**src/rtl/pc_unit.sv**
```systemverilog
// Program counter with absolute load, relative branch and increment.
// Latency: one clk_2 falling edge per command; a page-crossing relative branch takes one extra fixup edge.
// Backpressure: busy is high during the fixup edge, and all commands are ignored while it is high.
//
// Ports:
//   clk_2        phase-2 clock; all state changes on its falling edge
//   rst          asynchronous active-high reset
//   data_bus     byte for the low latch, the absolute high byte or the signed relative offset
//   lower_byte   capture data_bus into the low-byte latch
//   branch       pc <= {data_bus, latch}
//   rel_branch   pc <= pc + sign-extended data_bus (low byte first, high byte fixed up next edge)
//   pc_increment pc <= pc + 1
//   pc           current program counter (register output)
//   busy         high while the page-cross fixup edge is pending
//   page_cross   high for the single cycle in which the fixup is pending
module pc_unit #(
  parameter logic [15:0] RESET_VECTOR = 16'hFFFC
) (
  input  logic        clk_2,
  input  logic        rst,
  input  logic [7:0]  data_bus,
  input  logic        lower_byte,
  input  logic        branch,
  input  logic        rel_branch,
  input  logic        pc_increment,
  output logic [15:0] pc,
  output logic        busy,
  output logic        page_cross
);

  typedef enum logic {
    IDLE  = 1'b0,
    FIXUP = 1'b1
  } state_t;

  state_t     state;
  logic [7:0] low_latch;
  logic       fix_down;   // high byte must be decremented (backward branch) rather than incremented

  // 8-bit add of the offset onto the low byte; bit 8 is the carry out.
  logic [8:0] low_sum;
  logic       crosses;

  assign low_sum = {1'b0, pc[7:0]} + {1'b0, data_bus};
  // A forward offset crosses when it carries; a backward (negative) offset crosses when it does not.
  assign crosses = data_bus[7] ^ low_sum[8];

  always_ff @(negedge clk_2 or posedge rst) begin
    if (rst) begin
      state      <= IDLE;
      pc         <= RESET_VECTOR;
      low_latch  <= 8'h00;
      fix_down   <= 1'b0;
      busy       <= 1'b0;
      page_cross <= 1'b0;
    end else begin
      case (state)
        IDLE: begin
          if (branch) begin
            // The latch keeps its old value even if lower_byte is also asserted.
            pc <= {data_bus, low_latch};
          end else begin
            if (lower_byte) begin
              low_latch <= data_bus;
            end
            if (rel_branch) begin
              pc[7:0] <= low_sum[7:0];
              if (crosses) begin
                state      <= FIXUP;
                fix_down   <= data_bus[7];
                busy       <= 1'b1;
                page_cross <= 1'b1;
              end
            end else if (pc_increment) begin
              pc <= pc + 16'd1;
            end
          end
        end

        FIXUP: begin
          // Commands are deliberately ignored here.
          if (fix_down) begin
            pc[15:8] <= pc[15:8] - 8'd1;
          end else begin
            pc[15:8] <= pc[15:8] + 8'd1;
          end
          state      <= IDLE;
          busy       <= 1'b0;
          page_cross <= 1'b0;
        end

        default: begin
          state      <= IDLE;
          busy       <= 1'b0;
          page_cross <= 1'b0;
        end
      endcase
    end
  end

endmodule

```
**config.mk**
```make
export PLATFORM = asap7
export DESIGN_NAME = pc_unit
export DESIGN_NICKNAME = d
export VERILOG_FILES = /design/src/rtl/pc_unit.sv
export SDC_FILE = /design/constraint.sdc
export NUM_CORES = 1
export LEC_CHECK = 0
export ABC_CLOCK_PERIOD_IN_PS = 419
export BUFFER_PORTS_ARGS = -buffer_cell BUFx2_ASAP7_75t_R
export CAP_MARGIN = 20
export CORE_UTILIZATION = 64
export CORNER = BC
export DETAILED_ROUTE_END_ITERATION = 12
export PLACE_DENSITY = 0.88
export SLEW_MARGIN = 20
export SYNTH_ARGS = -nofsm -noshare
export SYNTH_HDL_FRONTEND = slang
export SYNTH_SLANG_ARGS = --single-unit
```
**constraint.sdc**
```tcl
# times in ps, capacitances in fF
create_clock -name clk_2 -period 419 [get_ports clk_2]
set_input_delay 83.8 -clock clk_2 [delete_from_list [all_inputs] [get_ports clk_2]]
set_output_delay 83.8 -clock clk_2 [all_outputs]
set_load 1 [all_outputs]
```
==> results by group, run 1 <==
Final layout
  • ANT cells: 0
  • Share of layout cells above drive strength 1: 45.0%
  • Synth-to-Final Area Change: 32.6%
  • Nets: between 400 and 500
  • Final Instance Count excl. Fillers: approximately 480
  • Final core area utilization: 87.7%

Worst hold path
  • Path type of the worst min-delay path: reg2reg
  • Hold path start: low_latch[7]

Setup path
  • CP Class: in2reg
  • Crit path required time: approximately 240 ps
  • CP Launch Point: data_bus[0]
  • Crit path max-delay cell type: XOR2x2
  • Crit start category: input port
  • Worst R2R Start: pc[0]
  • Worst setup EP type: flop
  • Arrival @ worst endpoint: 279 ps
  • Worst path max stage delay: roughly 31 ps
  • CP max FO: 2
  • CP cell instances: BUFx6f > AND2x4 > FAx1 > INVx1 > FAx1 > XOR2x2 > OA21x2 > XNOR2x2 > AO21x1 > NAND2x1 > OA21x2

Global route
  • GR Overflow Total: 0
  • Vias in the first global route: 3222
  • Largest net degree at the start of global routing: 28
  • GRT Util Overall: 12.4%
  • First-pass GRT wire length: 1420 um

Yosys
  • Yosys cell types: 37
  • Area share of the largest cell type after synthesis: 28.5%
  • #FFs+latches synth: 27
  • Syn. warnings: 1
  • Post-Synthesis Cells: 289
  • Synth Cell Area: 36.0 um2
  • Avg Inst Size Synth: 0.124 um2
  • Cell taking the most area after synthesis: DFFASRHQNx1
  • Synth Flop Type: DFFASRHQNx1
  • Fraction of registers with async set/reset: 100%
  • Sequential share of the synthesized area: 28.5%
  • Area contributors post-synth: DFFASRHQNx1 28%, OA21x2 6.8%, AO21x1 6.3%, NAND2x1 5.4%, XNOR2x2 5.4%

STA
  • Slew HR: roughly 64%
  • Slew @ Worst Pin: 114 ps
  • RSZ-0062 raised after global routing: yes
  • Worst Skew: 7.92 ps
  • Fin Setup TNS: -164 ps
  • WHS: about 49 ps
  • Pins Over Slew Limit: 0
  • Post-route setup slack: -34.6 ps
  • Final Setup Violations: 9
  • Final Hold Fails: 0

Die
  • IO Count: 32
  • Die width: 9.50 um
  • Initial Util: 66.2%
  • Die footprint: 90.2 um2
  • Core area: 54.3 um2
  • Rows: 27
  • Die H: ~9.5 um

Clock network
  • CTS Buf Count: 3
  • TritonCTS clock tree: built
  • Skew-Pair Late Insertion Delay: ~53 ps
  • Root Buffer Master: BUFx2
  • H-tree depth: 1
  • Clock net sink count: 27
  • Clock buffer depth: 2
  • Clock transition at path regs: 12 ps

Outcome
  • Failing checks: negative setup slack
  • Status: finished, violations left

Placed design
  • Post-DP HPWL: 619 um
  • # port buffers: 31
  • DP Cell Count: 427
  • GPL Wtd Cong: 0.561

Route
  • DRC errors left: 0
  • Vias per Instance: 7.11
  • Routed WL per cell: 1.87 um
  • Initial DRC Count: 39
  • Number of routed nets with antenna violations: 0
  • Pre-Repair DR Iteration Count: 4
  • DRT Wirelength: about 900 um
  • Routed vias: between 3000 and 4000

Job
  • Max-cap violations: 0

Power
  • Maximum vdd drop: 3770 uV
  • Leak Pwr: about 27 nW
  • Power Density: 16600 nW/um2
  • Total power: around 0.8 mW
[cells in the final DEF (no fill, tap or decap), types with 6 or more instances in the layout]
master and count:
INVx2 13, AO21x1 26, OAI21x1 7, INVx1 54, XNOR2x2 12, OR3x1 12, DFFASRHQNx1 27, BUFx2 25
AND3x1 16, TIEHIx1 27, AND2x2 7, AOI21x1 6, OA21x2 24, BUFx3 76, AO32x1 6, OA211x2 10
NAND2x1 21
[timing repair]
| action | 4_1_cts | 5_1_grt |
|---|---|---|
| resized for setup | 15 | 10 |
| endpoints found under the hold margin | 0 | 0 |
| hold buffers | 0 | 0 |
| pin swaps | 12 | 9 |
| endpoints found under the setup margin | 21 | 22 |
| setup buffers | 14 | 13 |
[final timing paths]
check | end | slack [ps] | depth (start not counted)
hold / removal | low_latch[7] | 49 | 2
setup / recovery | pc[3] | -35 | 11
min in group asynchronous | pc[9] | 262 | 3
hold reg to reg | low_latch[7] | 49 | 2
max in group asynchronous | pc[4] | 124 | 3
setup reg to reg | pc[3] | 147 | 12
[registers in the layout, summed over array words and instances (netlist names)]
signal / flops
low_latch: 8
pc: 16
page_cross: 1
state: 1
fix_down: 1
[Yosys cell counts (3+ instances only)]
cell type / number
INVx1: 39
DFFASRHQNx1: 27
AO21x1: 26
OA21x2: 24
NAND2x1: 22
BUFx2: 18
AND3x1: 16
OR3x1: 12
XNOR2x2: 12
OA211x2: 10
AND2x2: 8
OAI21x1: 7
AO32x1: 6
AOI21x1: 6
AND4x1: 5
MAJx2: 5
OR2x2: 5
OR4x1: 4
XOR2x2: 4
AO22x1: 3
AOI221x1: 3
AOI22x1: 3
FAx1: 3
NOR2x1: 3
OR5x1: 3
[power by group]
group          switching [mW]  leakage [nW]  internal, mW
clock                  0.0609         0.587        0.0263
combinational           0.240          23.4         0.296
sequential             0.0302          3.23         0.138
[per-stage QoR]
step           setup WS [ps]  area [um2]
3_3_place_gp           -80.5        43.7
5_1_grt                -36.3        47.7
6_report               -34.6        47.7
2_1_floorplan          -71.7        37.2
4_1_cts                -30.5        46.5
3_5_place_dp           -83.3        43.7
[metal layers]
layer  part of all wire, %  vias up  wire (um)  track usage, %
M5                     3.6        0         32            4.46
M4                      15       41        131            3.31
M6                       0        0          0               0
M2                      28     1784        253            24.7
M3                      54      347        482            27.4
M1                       -     1247          -               -
M7                       0        -          0               0
[critical path: cells and delay by family]
kind | cells | cell delay (ps)
xor+xnor | 2 | 55
compound gates | 3 | 48
fa+ha+maj | 2 | 43
buf+inv | 2 | 26
simple gates | 2 | 21
[area by class of cell]
type	instances	area (um2)
tie	27	1.18
timing repair buffer	103	8.98
tap	54	1.57
clock inverter	28	1.22
fill	227	6.66
clock buffer	3	0.219
inverter	39	1.90
sequential	27	10.2
multi-input combinational	200	22.4
[cell families after synthesis]
logic type               Yosys count  share of synthesized area (%)
AND/OR/NAND/NOR                   82                           21.5
other                              1                          0.122
AO/OA/AOI/OAI                     93                           29.2
buffers and inverters             61                           9.61
flip-flops                        27                           28.5
XOR/XNOR                          17                           7.62
adder cells (fa/ha/maj)            8                           3.53
Note: power is estimated with default switching activity, not from simulation.
==> run 2: changes to the inputs <==
--- a/config.mk
+++ b/config.mk
@@ -6,7 +6,7 @@
 export NUM_CORES = 1
 export LEC_CHECK = 0
 export ABC_CLOCK_PERIOD_IN_PS = 419
-export BUFFER_PORTS_ARGS = -buffer_cell BUFx2_ASAP7_75t_R
+export BUFFER_PORTS_ARGS = -buffer_cell BUFx3_ASAP7_75t_R
 export CAP_MARGIN = 20
 export CORE_UTILIZATION = 64
 export CORNER = BC
==> run 2 against run 1 <==
- the run still ends with negative setup slack unresolved
- cell count decreased by 2.5%
- clock power decreased by 1%
- global-route usage decreased by 0.89 points
- combinational power decreased by 4.1%
- sequential cell count unchanged
- utilization decreased by 1.3 points
- cell area decreased by 1.4%
- sequential share of layout area increased by 0.31 points
- hold slack got worse by 0.73 ps
==> results by group, run 2 (synthesized netlist as in run 1, its figures left out) <==
Clock network
  • CTS Buf Count: 3 (unchanged)
  • Clock buffer depth: 2 (unchanged)
  • Skew-Pair Late Insertion Delay: 52 ps (about the same)
  • Clock net sink count: 27 (unchanged)
  • H-tree depth: 1 (unchanged)
  • Root Buffer Master: BUFx2
  • TritonCTS clock tree: built
  • Clock transition at path regs: 12 ps (about the same)
  • Hold buffers post-CTS: 0 (unchanged)

STA
  • Final Hold Fails: 0 (unchanged)
  • Worst Skew: 6.88 ps (-1.03 ps)
  • Pins Over Slew Limit: 0 (unchanged)
  • Post-route setup slack: -33.5 ps (+1.11 ps)
  • Slew @ Worst Pin: 114 ps (-0.539 ps)
  • Fin Setup TNS: -169 ps (-5.22 ps)
  • Final Setup Violations: 8 (-1)
  • Slew HR: 64.5% (+0.17 points)
  • RSZ-0062 raised after global routing: yes

Route
  • Initial DRC Count: 68 (+74%)
  • WL M4: 123 um (-6.1%)
  • DRC errors left: 0 (unchanged)
  • Routed wl M3: 440 um (-8.7%)
  • DRT Wirelength: 838 um (-6.9%)
  • Pre-Repair DR Iteration Count: 4 (unchanged)
  • Number of routed nets with antenna violations: 0 (unchanged)
  • Wl on M2: 246 um (-2.8%)
  • Routed WL per cell: 1.79 um (-4.5%)
  • Routed vias: 3204 (-6.3%)
  • Vias per Instance: 6.83 (-3.9%)

Final layout
  • ANT cells: 0 (unchanged)
  • Most common cell after layout, fill and taps aside: BUFx3
  • Multi-input gate area: 22.3 um2 (-0.26%)
  • Nets: 433 (-2.7%)
  • Most frequent cells in the layout: 86 x BUFx3, 55 x INVx1, 27 x DFFASRHQNx1, 27 x TIEHIx1, 26 x AO21x1
  • Final Instance Count excl. Fillers: 469 (-2.5%)
  • Reg area: 10.2 um2 (unchanged)
  • Synth-to-Final Area Change: 30.7%
  • Fillers: 259 (+14%)
  • Fin area: 47.0 um2 (-1.4%)
  • Share of layout cells above drive strength 1: 42.9% (-2.1 points)
  • Largest reg by FF count: pc
  • Max FFs per register: 16 (unchanged)
  • Top Registers: pc (16), low_latch (8)

Global route
  • Largest net degree at the start of global routing: 28 (unchanged)
  • First-pass GRT wire length: 1340 um (-6.1%)
  • GR Overflow Total: 0 (unchanged)
  • GRT Util Overall: 11.5% (-0.89 points)
  • Vias in the first global route: 3018 (-6.3%)

Die
  • IO Count: 32 (unchanged)
  • Core area: 54.3 um2 (unchanged)
  • Rows: 27 (unchanged)
  • Die footprint: 90.2 um2 (unchanged)
  • Die H: 9.50 um (unchanged)
  • Initial Util: 66.2% (unchanged)
  • Die width: 9.50 um (unchanged)

Job
  • Max-cap violations: 0 (unchanged)

Placed design
  • Post-DP HPWL: 608 um (-1.8%)
  • Pre-CTS setup slack: -82.2 ps (+1.09 ps)
  • GPL Wtd Cong: 0.555 (-1.1%)
  • DP Cell Count: 423 (-0.94%)
  • Placed cell areas: 43.8 um2 (+0.37%)
  • # port buffers: 31 (unchanged)

Setup path
  • CP max FO: 2 (unchanged)
  • Worst setup EP type: flop
  • CP cell instances: BUFx12f > AND2x4 > FAx1 > INVx1 > FAx1 > XOR2x2 > OA21x2 > XNOR2x2 > AO21x1 > NAND2x1 > OA21x2
  • Cell family with most CP delay: XOR/XNOR gates
  • Worst path max stage delay: 30 ps (about the same)
  • Crit path required time: 243 ps (about the same)
  • CP Class: in2reg
  • Crit start category: input port
  • Crit path max-delay cell type: XOR2x2
  • Arrival @ worst endpoint: 276 ps (-2 ps)
  • Buffers plus inverters on the worst setup path: 2 (unchanged)

Power
  • Leak Pwr: 26.9 nW (-1.3%)
  • Power Density: 16300 nW/um2 (-1.6%)
  • Maximum vdd drop: 3630 uV (-3.7%)

Outcome
  • Status: finished, violations left
  • Failing checks: negative setup slack

Worst hold path
  • Path type of the worst min-delay path: reg2reg
## run 2: cell types whose count changed in the layout (fill, tap and decap cells not counted)
| cell | change |
|---|---|
| BUFx3 | +10 |
| INVx1 | +1 |
| NAND2x2 | -1 |
| BUFx2 | -22 |
| BUFx12f | +1 |
| INVx2 | -1 |
| BUFx6f | -1 |
| NAND2x1 | +1 |
## run 2: path summary, 6_finish.rpt
check | from | end | slack, ps | cells after the start
min reg2reg | low_latch[2] | low_latch[2] | 48 | 2
min | low_latch[2] | low_latch[2] | 48 | 2
max | data_bus[0] | pc[3] | -33 | 11
max reg2reg | pc[0] | pc[7] | 150 | 12
min in group asynchronous | rst | low_latch[0] | 258 | 3
max in group asynchronous | rst | pc[11] | 120 | 3
## run 2: worst register-to-register path, stage delays in order (launching register included)
cell and delay, ps:
DFFASRHQNx1 45, INVx2 10, BUFx3 16, AND2x4 15, FAx1 18, INVx1 16, FAx1 25, INVx1 13
MAJx2 26, AO221x1 25, AND3x1 13, OR3x1 20, AOI221x1 12
## run 2: cell type report
| type | instances | area share, % |
|---|---|---|
| Clock buffer | 3 | 0.466 |
| Sequential cell | 27 | 21.8 |
| Timing Repair Buffer | 91 | 17.8 |
| Tap cell | 54 | 3.35 |
| Tie cell | 27 | 2.51 |
| Multi-Input combinational cell | 200 | 47.5 |
| Clock inverter | 28 | 2.61 |
| Inverter | 39 | 4.00 |
## run 2: timing repair
item                       4_1_cts  5_1_grt
setup endpoints to repair       19       20
pin swaps                       13       14
resized for setup               12        3
setup buffers                    8       10
## run 2: per-layer routing
layer | part of all wire (%) | global-route usage, %
M7 | 0 | 0
M6 | 0 | 0
M5 | 3.3 | 2.98
M4 | 15 | 2.99
M3 | 53 | 26.0
M2 | 29 | 23.2
## run 2: where the power goes
group / total [mW] / switching, mW / internal, mW
Clock: 0.0860 / 0.0598 / 0.0262
Combinational: 0.514 / 0.231 / 0.283
Sequential: 0.167 / 0.0290 / 0.138
## run 2: per-stage QoR
stage                     utilization [%]  hold slack, ps  total power, mW
after floorplan                         -            45.8            0.548
after global placement               80.7            47.3            0.645
after detailed placement             80.7            47.9            0.653
after CTS                            84.8            48.5            0.739
after global routing                 86.5            50.2            0.793
final                                86.5            48.4            0.767
==> run 3: changes to the inputs <==
--- a/config.mk
+++ b/config.mk
@@ -10,6 +10,7 @@
 export CAP_MARGIN = 20
 export CORE_UTILIZATION = 64
 export CORNER = BC
+export CTS_BUF_LIST = BUFx8_ASAP7_75t_R BUFx16f_ASAP7_75t_R
 export DETAILED_ROUTE_END_ITERATION = 12
 export PLACE_DENSITY = 0.88
 export SLEW_MARGIN = 20
==> run 3 against run 2 <==
- the run still ends with negative setup slack unresolved
- hold slack got worse by 0.22 ps
- cell count is 1.9% lower
- setup slack got worse by 1.1 ps
- sequential power is essentially flat
- routed wire length is 3.7% lower
- power shrank 0.23%
- cell area decreased by 1.4%
- die area is the same
- register-to-register slack better by 14 ps
- clock power increased by 26%
- count of clock-buffer cells in the layout stayed put
- global-route usage decreased by 0.11 points
- critical path type unchanged
- highest routed layer unchanged
==> results by group, run 3 (synthesized netlist as in run 1, its figures left out) <==
Outcome
  • Status: finished, violations left
  • Failing checks: negative setup slack

Die
  • Core area: 54.3 um2 (unchanged)
  • Die width: 9.50 um (unchanged)
  • Initial Util: 66.2% (unchanged)
  • IO Count: 32 (unchanged)
  • Rows: 27 (unchanged)
  • Die footprint: 90.2 um2 (unchanged)
  • Die H: 9.50 um (unchanged)

Global route
  • Largest net degree at the start of global routing: 28 (unchanged)
  • GRT Util Overall: 11.4% (-0.11 points)
  • First-pass GRT wire length: 1330 um (-0.75%)
  • Vias in the first global route: 3019 (+0.033%)
  • GR Overflow Total: 0 (unchanged)

Job
  • Max-cap violations: 0 (unchanged)

STA
  • RSZ-0062 raised after global routing: yes
  • Final Hold Fails: 0 (unchanged)
  • Slew HR: 63.5% (-1.0 points)
  • Worst Skew: 4.37 ps (-2.52 ps)
  • WHS: 48.2 ps (-0.222 ps)
  • Pins Over Slew Limit: 0 (unchanged)
  • Slew @ Worst Pin: 117 ps (+3.27 ps)
  • Final Setup Violations: 9 (+1)
  • Post-route setup slack: -34.6 ps (-1.12 ps)

Clock network
  • TritonCTS clock tree: built
  • Root Buffer Master: BUFx8
  • H-tree depth: 1 (unchanged)
  • Skew-Pair Late Insertion Delay: 46 ps (-5 ps)
  • Clock net sink count: 27 (unchanged)
  • CTS Buf Count: 3 (unchanged)
  • Clock buffer depth: 2 (unchanged)
  • Hold buffers post-CTS: 0 (unchanged)
  • Clock transition at path regs: 8 ps (-4 ps)

Setup path
  • RR Endpoint: pc[3]
  • Crit path required time: 239 ps (-4 ps)
  • Worst setup EP type: flop
  • R2R cell count: 11 (-1)
  • Flop-to-flop setup slack: 164 ps (+14 ps)
  • Worst R2R Start: pc[0]
  • Crit start category: input port
  • CP Class: in2reg
  • CP max FO: 2 (unchanged)
  • Arrival @ worst endpoint: 274 ps (-3 ps)

Final layout
  • Synth-to-Final Area Change: 28.8%
  • Nets: 424 (-2.1%)
  • Most common cell after layout, fill and taps aside: BUFx3
  • Max FFs per register: 16 (unchanged)
  • Fillers: 263 (+1.5%)
  • ANT cells: 0 (unchanged)
  • Most frequent cells in the layout: 77 x BUFx3, 59 x INVx1, 27 x DFFASRHQNx1, 27 x TIEHIx1, 26 x AO21x1
  • Fin area: 46.3 um2 (-1.4%)
  • Final Instance Count excl. Fillers: 460 (-1.9%)
  • Top Registers: pc (16), low_latch (8)
  • Largest reg by FF count: pc
  • Share of layout cells above drive strength 1: 40.6% (-2.3 points)

Route
  • DRC errors left: 0 (unchanged)
  • Vias per Instance: 6.94 (+1.6%)
  • Initial DRC Count: 93 (+37%)
  • Routed vias: 3193 (-0.34%)
  • Routed WL per cell: 1.75 um (-1.8%)
  • Number of routed nets with antenna violations: 0 (unchanged)
  • DRT Wirelength: 807 um (-3.7%)
  • Pre-Repair DR Iteration Count: 3 (-1)

Power
  • Leak Pwr: 26.4 nW (-1.8%)
  • Power Density: 16500 nW/um2 (+1.2%)
  • Maximum vdd drop: 3750 uV (+3.2%)
  • Total power: 0.765 mW (-0.23%)

Placed design
  • Post-DP HPWL: 608 um (unchanged)
  • GPL Wtd Cong: 0.555 (unchanged)
  • Pre-CTS setup slack: -82.2 ps (unchanged)
  • DP Cell Count: 423 (unchanged)
  • # port buffers: 31 (unchanged)
  • Placed cell areas: 43.8 um2 (unchanged)

Worst hold path
  • Hold path cells: 2 (unchanged)
  • Path type of the worst min-delay path: reg2reg
  • Worst hold path endpoint: low_latch[6]
  • Hold path start: low_latch[6]
## run 3: repair_timing
action | 4_1_cts | 5_1_grt
setup buffers | 5 | 4
cloned | 0 | 0
setup endpoints to repair | 12 | 15
pin swaps | 15 | 9
resized for setup | 5 | 5
## run 3: area by class of cell
cell class	instances	area [um2]	area share, %
multi-input cells	200	22.3	48.1
clock inverters	28	1.22	2.64
inverters	39	1.82	3.93
well taps	54	1.57	3.40
flip-flops and latches	27	10.2	22.1
repair buffers	82	7.46	16.1
tie cells	27	1.18	2.55
clock buffers	3	0.525	1.13
## run 3: routing by layer
layer | vias up | global-route usage [%] | wire (um)
M1 | 1205 | - | -
M2 | 1710 | 23.1 | 238
M3 | 244 | 25.4 | 433
M4 | 34 | 3.35 | 111
M5 | 0 | 2.98 | 24
M6 | 0 | 0 | 0
M7 | - | 0 | 0
## run 3: how the worst max path moves through the flow
stage / startpoint / to / slack, ps / cells past startpoint
finish: data_bus[0] / pc[3] / -35 / 11
global route: data_bus[0] / pc[3] / -40 / 11
detailed placement: data_bus[0] / pc[3] / -82 / 11
floorplan: data_bus[0] / pc[3] / -72 / 10
CTS: data_bus[0] / pc[3] / -35 / 11
global placement: data_bus[0] / pc[3] / -78 / 11
## run 3: critical path: stages
cell     delay, ps
BUFx6f           9
AND2x4          12
FAx1            18
INVx1           16
FAx1            24
XOR2x2          30
OA21x2          15
XNOR2x2         24
AO21x1          15
NAND2x1          8
OA21x2          16
## run 3: power breakdown
part	switching (mW)	leakage, nW	internal, mW
clock network	0.0609	0.913	0.0474
registers	0.0277	3.23	0.138
logic	0.224	22.3	0.267
total	0.313	26.4	0.452
## run 3: through the flow
stage / utilization, % / TNS, ps
floorplan: - / -450
global placement: 80.7 / -638
detailed placement: 80.7 / -674
CTS: 84.6 / -173
global route: 85.3 / -220
finish: 85.3 / -175
